**config.mk**
```make
export PLATFORM = asap7
export DESIGN_NAME = key_reader
export DESIGN_NICKNAME = d
export VERILOG_FILES = /design/src/rtl/key_reader.sv
export SDC_FILE = /design/constraint.sdc
export NUM_CORES = 1
export LEC_CHECK = 0
export BUFFER_PORTS_ARGS = -buffer_cell BUFx3_ASAP7_75t_R
export CELL_PAD_IN_SITES_DETAIL_PLACEMENT = 1
export CELL_PAD_IN_SITES_GLOBAL_PLACEMENT = 1
export CORE_ASPECT_RATIO = 1.2
export CORE_UTILIZATION = 40
export CORNER = TC
export CTS_CLUSTER_DIAMETER = 20
export DETAILED_ROUTE_END_ITERATION = 6
export PLACE_DENSITY_LB_ADDON = 0.05
export SLEW_MARGIN = 25
export SYNTH_ARGS = -nofsm -noshare
export SYNTH_HDL_FRONTEND = slang
export SYNTH_SLANG_ARGS = --single-unit
```
**constraint.sdc**
```tcl
# times in ps, capacitances in fF
create_clock -name clk -period 326 [get_ports clk]
set_input_delay 0 -clock clk [delete_from_list [all_inputs] [get_ports clk]]
set_output_delay 0 -clock clk [all_outputs]
set_load 1 [all_outputs]
```
**src/rtl/key_reader.sv**
```systemverilog
// Debounced active-low key input: per-key synchroniser, debounce counter and
// hold/auto-repeat FSM producing clean level plus press/release/repeat pulses.

module key_lane #(
  parameter int DB_CNT     = 5,
  parameter int HOLD_CNT   = 20,
  parameter int REPEAT_CNT = 8
) (
  input  logic clk,
  input  logic rst_n,
  input  logic key_raw,
  output logic key_state,
  output logic key_press,
  output logic key_release,
  output logic key_repeat
);
  localparam int DBW  = $clog2(DB_CNT + 1);
  localparam int HMAX = (HOLD_CNT > REPEAT_CNT) ? HOLD_CNT : REPEAT_CNT;
  localparam int HW   = $clog2(((HMAX > 1) ? HMAX : 1) + 1);

  typedef enum logic [1:0] {IDLE, WAIT_HOLD, REPEAT} hold_t;

  logic           sync1, sync2, pressed;
  logic [DBW-1:0] db_cnt;
  logic           flip, rise, fall;
  hold_t          state, state_nx;
  logic [HW-1:0]  hcnt, hcnt_nx;
  logic           rep_nx;

  assign pressed = ~sync2;
  assign flip    = (pressed != key_state) && (db_cnt == DBW'(DB_CNT - 1));
  assign rise    = flip & ~key_state;
  assign fall    = flip &  key_state;

  always_ff @(posedge clk) begin
    if (!rst_n) begin
      sync1       <= 1'b1;
      sync2       <= 1'b1;
      db_cnt      <= '0;
      key_state   <= 1'b0;
      key_press   <= 1'b0;
      key_release <= 1'b0;
    end else begin
      sync1       <= key_raw;
      sync2       <= sync1;
      key_press   <= rise;
      key_release <= fall;
      if (pressed == key_state) db_cnt <= '0;
      else if (flip) begin
        db_cnt    <= '0;
        key_state <= ~key_state;
      end else db_cnt <= db_cnt + 1'b1;
    end
  end

  always_ff @(posedge clk) begin
    if (!rst_n) begin
      state      <= IDLE;
      hcnt       <= '0;
      key_repeat <= 1'b0;
    end else begin
      state      <= state_nx;
      hcnt       <= hcnt_nx;
      key_repeat <= rep_nx;
    end
  end

  // A falling edge overrides everything so no repeat lands on the release cycle.
  always_comb begin
    state_nx = state;
    hcnt_nx  = hcnt;
    rep_nx   = 1'b0;
    if (HOLD_CNT == 0) begin
      state_nx = IDLE;
      hcnt_nx  = '0;
    end else if (fall) begin
      state_nx = IDLE;
      hcnt_nx  = '0;
    end else begin
      case (state)
        IDLE: if (rise) begin
          state_nx = WAIT_HOLD;
          hcnt_nx  = HW'(1);
        end
        WAIT_HOLD: if (hcnt == HW'(HOLD_CNT)) begin
          rep_nx   = 1'b1;
          state_nx = REPEAT;
          hcnt_nx  = HW'(1);
        end else hcnt_nx = hcnt + 1'b1;
        REPEAT: if (hcnt == HW'(REPEAT_CNT)) begin
          rep_nx  = 1'b1;
          hcnt_nx = HW'(1);
        end else hcnt_nx = hcnt + 1'b1;
        default: state_nx = IDLE;
      endcase
    end
  end
endmodule

module key_reader #(
  parameter int CLK_FREQ    = 50_000_000,
  parameter int NKEY        = 4,
  parameter int DEBOUNCE_MS = 20,
  parameter int HOLD_MS     = 1000,
  parameter int REPEAT_MS   = 200
) (
  input  logic            clk,
  input  logic            rst_n,
  input  logic [NKEY-1:0] key_in,
  output logic [NKEY-1:0] key_state,
  output logic [NKEY-1:0] key_press,
  output logic [NKEY-1:0] key_release,
  output logic [NKEY-1:0] key_repeat
);
  localparam int DB_CNT     = CLK_FREQ / 1000 * DEBOUNCE_MS;
  localparam int HOLD_CNT   = CLK_FREQ / 1000 * HOLD_MS;
  localparam int REPEAT_CNT = CLK_FREQ / 1000 * REPEAT_MS;

  key_lane #(
    .DB_CNT(DB_CNT), .HOLD_CNT(HOLD_CNT), .REPEAT_CNT(REPEAT_CNT)
  ) u_lane [NKEY-1:0] (
    .clk        (clk),
    .rst_n      (rst_n),
    .key_raw    (key_in),
    .key_state  (key_state),
    .key_press  (key_press),
    .key_release(key_release),
    .key_repeat (key_repeat)
  );
endmodule

```
* Yosys cells after proc, flatten, opt, wreduce, memory -nomap -nowiden
Cells that the tools add are included.
Word-level totals: output and inout port bits 16, logic and storage cells 177, bits in writable memories 0, bits in read-only memories 0, memories kept 0, bits of input ports 6, bits in latches 0, flip-flop bits (word level) 216
Cells by class: divide/modulo/power cells 0, eq/ne operators 36, muxes and demuxes 40, multiply operators 0, $lt $le $gt $ge 0, reductions and logical operators 32, $add $sub $neg 8, bitwise gates (word level) 25, shift operators 0
Operators by type and width (count):
- $mux W26 | 12
- $pmux W26 S3 | 4
- $add A26 B1 Y26 const B | 4
- $eq A26 B24 Y1 const B | 4
- $eq A26 B26 Y1 const B | 4
- $add A20 B1 Y20 const B | 4
- $eq A20 B20 Y1 const B | 4
- $pmux W2 S3 | 4
- $not A1 Y1 | 17
- $mux W2 | 8
- $ne A2 B1 Y1 const B | 8
- $reduce_and A2 Y1 | 8
- $reduce_and A3 Y1 | 4
- $reduce_bool A3 Y1 | 4
- $reduce_or A3 Y1 | 4
- $and A1 B1 Y1 | 8
- $eq A2 B1 Y1 const B | 4
- $eq A2 B2 Y1 const B | 4
- $logic_not A2 Y1 | 4
- $mux W1 | 8
- $pmux W1 S2 | 4
- $reduce_or A2 Y1 | 4
- $eq A1 B1 Y1 | 4
- $logic_and A1 B1 Y1 | 4
- $ne A1 B1 Y1 | 4

* Longest topological paths before layout
depth in word-level cells 6, gate-level depth with buffers 8, gate-level depth less buffers 6

* Cells and area by module
Synthesis repeated with hierarchy kept, for this count alone.
Second synthesis, totals: cells, all modules 1339, area total of the unflattened synthesis 168.793 um2
By module, submodules not included:
- key_lane (u_lane[0] ...) | area an instance 42.267 um2, seq. area each 15.746 um2, instances 3, cells an instance 342
- key_lane (u_lane[3]) | area an instance 41.990 um2, seq. area each 15.746 um2, instances 1, cells an instance 313

* Least setup slack after synthesis
No wires, ideal clock.
path type register -> register, start point register u_lane[2].db_cnt[0], end point register u_lane[2].db_cnt[19], arrival time 358.2 ps, path slack -49.5 ps, cell stages (with the launch flop) 8, data required time 308.6 ps, path through DFFHQNx1 -> OR5x1 -> OR5x1 -> BUFx2 -> OR5x1 -> OR4x1 -> XOR2x2 -> AND2x2
On the way: longest elaborated chain between the ends 3, elaborated cells between the ends (all ways) 4, classes of those cells 1 x add/sub; 1 x eq/ne; 2 x reduce/logical
Ends and longest elaborated chain:
- from (decl) | RTL line 24 | logic [DBW-1:0] db_cnt;
- from (signal assigned) | RTL line 52 | end else db_cnt <= db_cnt + 1'b1;
- branches (longest 3 deep; another with $add A20 B1 Y20)
Several ways; the timed one is not identified. A chain may end at the register's enable or synchronous reset.

* Final worst setup path
start point register u_lane[2].db_cnt[3], end point register u_lane[2].hcnt[9]
On the way: longest elaborated chain between the ends 5, elaborated cells between the ends (all ways) 7, classes of those cells 2 x eq/ne; 2 x bitwise; 3 x reduce/logical
Ends and longest elaborated chain:
- $eq A20 B20 Y1 * | RTL line 31 | assign flip = (pressed != key_state) && (db_cnt == DBW'(DB_CNT - 1));
- $logic_and A1 B1 Y1 * | RTL line 31
- $and A1 B1 Y1 | RTL line 32 | assign rise = flip & ~key_state;
- $ne A2 B1 Y1 (no line)
- $reduce_and A2 Y1 (no line)
- to (signal assigned) | RTL line 63 | hcnt <= hcnt_nx;
- to (decl) | RTL line 27 | logic [HW-1:0] hcnt, hcnt_nx;
Every way passes the cells marked *; elsewhere a longest branch is shown, timed or not.

==> results.toml <==
[finish]
synthToLayoutAreaGrowth_pct = 15.4
top_register = "u_lane.hcnt"
fin_area_sq_um = 189
largest_register_ffs = 104
antenna_cells = 0
largestRegisters = "u_lane.hcnt x104, u_lane.db_cnt x80, u_lane.state x8"
drive_gt1_frac = 0.365
fin_cells = 1635
num-nets-final = 1472

[sta]
worst_slew_pin_slew_ps = 78.3
period_minus_slack_ps = 327
timing.final.crit_share = 1.00
fmax_mhz = 3060
rsz0062_at_grt = "true"
slew_headroom = 0.755
drv_slew = 0
whs_ps = 7.24
finalHoldViolations = 0
skew_ps = 7.05
finalSetupViolCount = 4
fin_ws_ps = -0.917

[min_path]
holdCritPathClass = "input pin to flip-flop"

[placed_design]
dpl_cell_area_sq_um = 181
hpwl_mm = 2.44
dpl.cell_count = 1577
dpl_worst_slack_ps = -2.59
globalplace.congestion = 0.542
portBuffers = 21

[synth]
yosysSeqAreaShare = 0.384
yosys.area.top_type = "DFFHQNx1"
async_reset_ff_frac = 0
ys.flop_type = "DFFHQNx1"
ys_top_cells_by_count = "216 x DFFHQNx1, 114 x INVx1, 113 x AND3x1"
syn_avg_cell_area_sq_um = 0.126
synth_most_common_cell = "DFFHQNx1"
yosys_warnings = 1
netlist_instances = 1296
synth-seq-cells = 216
syn-num-nets = 1302
synth_top_cell_area_share = 0.384
synth_cell_types = 33
yosys-top-cells-area = "DFFHQNx1 38%, AND3x1 6.0%, OA21x2 5.1%"
mappedNetlistArea_sq_um = 164

[power]
p_leak_uw = 0.205
peakVddDrop_mv = 3.68
p_per_area_nw_per_um2 = 7620

[routing]
first_pass_iters = 4
antenna_left = 0
via_count = 11700
vias_per_cell = 7.17
avgRoutedWirePerCell_microns = 2.02
drt_iter0_drc = 241
wirelength_mm = 3.31
post-route-drc-count = 0

[clock_network]
numClockSinks = 216
cts_tree = "built"
cts-root-buf = "BUFx8"
cts_buffers = 15
cts_htree_levels = 1
clk_path_buf_depth = 3
insertion_delay_ps = 82
cts.clk_slew.worst_paths_ps = 15

[worst_setup_path]
cpMaxStageDelayCell = "OR5x1"
r2r_slack_ps = -0.9
cpLargestDelayFamily = "simple AND/OR/NAND/NOR gates"
cp-start-kind = "flip-flop"
worstPathCellList = "OR5x1 -> OR4x1 -> OR3x1 -> OA21x2 -> OA211x2 -> AO221x1"
cp.arrival_ps = 399
path_max_fanout = 11
worstSetupEndpointType = "flip-flop"
max_stage_delay_ps = 57
crit_type = "flip-flop to flip-flop"
critPathRequiredTime_ps = 398
path_buf_inv = 0

[global_route]
grt_use_m3 = 0.177
use_m2 = 0.186
grt_pass1_wl_mm = 5.37
grt_pass1_vias = 11400
grt_max_degree = 36
globalRoute.totalOverflow = 0
groute.usage.overall = 0.0799
top_usage_layer = "M2"
m4_usage = 0.00894

[die]
core_sq_um = 403
die_area_sq_um = 495
die_w_microns = 20.5
ios = 22
start_util = 0.407
die_height_microns = 24.2
rows = 81

[flow_run]
maxCapViolations = 0

[status]
outcome = "finished, violations left"
violations = "setup timing"
[layer usage]
| metal | part of all wire | wire, microns | vias to the layer above |
|---|---|---|---|
| M4 | 0.029 | 96 | 36 |
| M2 | 0.43 | 1410 | 6528 |
| M6 | 0 | 0 | 0 |
| M5 | 0.015 | 51 | 0 |
| M1 | - | - | 4942 |
| M7 | 0 | 0 | - |
| M3 | 0.53 | 1750 | 214 |
[cell type report]
class | instances | area [sq um]
clock buffer | 23 | 5.31
fill | 2636 | 214
tap | 162 | 4.72
clock inverter | 1 | 0.146
inverter | 114 | 4.99
sequential | 216 | 63.0
timing repair buffer | 229 | 20.6
multi-input combinational | 890 | 90.4
[cells in the final DEF, fill, tap and decap left out, types with 25 or more instances in the layout]
cell type | netlist | routed
NOR2x1 | 57 | 57
INVx1 | 114 | 114
OAI21x1 | 69 | 69
AND2x2 | 65 | 65
OR2x2 | 53 | 53
OR4x1 | 56 | 55
DFFHQNx1 | 216 | 216
OR5x1 | 25 | 25
BUFx3 | 2 | 194
AND3x1 | 113 | 113
OR3x1 | 62 | 62
AO21x1 | 37 | 37
OA21x2 | 82 | 83
NAND2x1 | 75 | 75
OA211x2 | 52 | 52
AND4x1 | 43 | 43
[final timing paths]
kind	cells after the start	start	end
worst max-delay path	6	u_lane[2].db_cnt[3]$_SDFF_PP0_	u_lane[2].hcnt[9]$_SDFFE_PP0P_
worst min-delay path	6	key_in[1]	u_lane[1].sync1$_SDFF_PN1_
worst max register to register	6	u_lane[2].db_cnt[3]$_SDFF_PP0_	u_lane[2].hcnt[9]$_SDFFE_PP0P_
worst min register to register	1	u_lane[1].sync1$_SDFF_PN1_	u_lane[1].sync2$_SDFF_PN1_
[worst register-to-register path, stage delays in order (launching register included)]
cell	delay (ps)
DFFHQNx1	53
OR5x1	57
OR4x1	39
OR3x1	37
OA21x2	41
OA211x2	56
AO221x1	34
[stage by stage]
stage,util,power [uW],setup TNS [ps]
floorplan,-,833,-449
global placement,0.449,842,0
detailed placement,0.449,842,-9.68
CTS,0.467,1450,-8.89
global route,0.470,1470,-117
finish,0.470,1440,-2.87
[cell families (layout without fill, tap and decap cells)]
logic type / count (synthesis) / in the layout / share of synthesized area
buffers and inverters: 191 / 367 / 0.0653
AOI/OAI and AO/OA: 290 / 291 / 0.199
DFF: 216 / 216 / 0.384
and+or+nand+nor: 573 / 573 / 0.326
xor gates and xnor gates: 26 / 26 / 0.0255
[power by group]
group          internal, uW  switching (uW)
Combinational          14.0            16.7
Clock                   336             284
Sequential              789            1.34
Total                  1140             302
[timing repair]
| action | in CTS | in global routing |
|---|---|---|
| setup buffers | 1 | 12 |
| hold buffers | 19 | 1 |
| endpoints found under the hold margin | 28 | 1 |
| gates resized for setup | 0 | 3 |
| pin swaps | 9 | 18 |
| endpoints found under the setup margin | 18 | 46 |
| gates cloned | 1 | 0 |
Power figures use the tool's default switching activity.
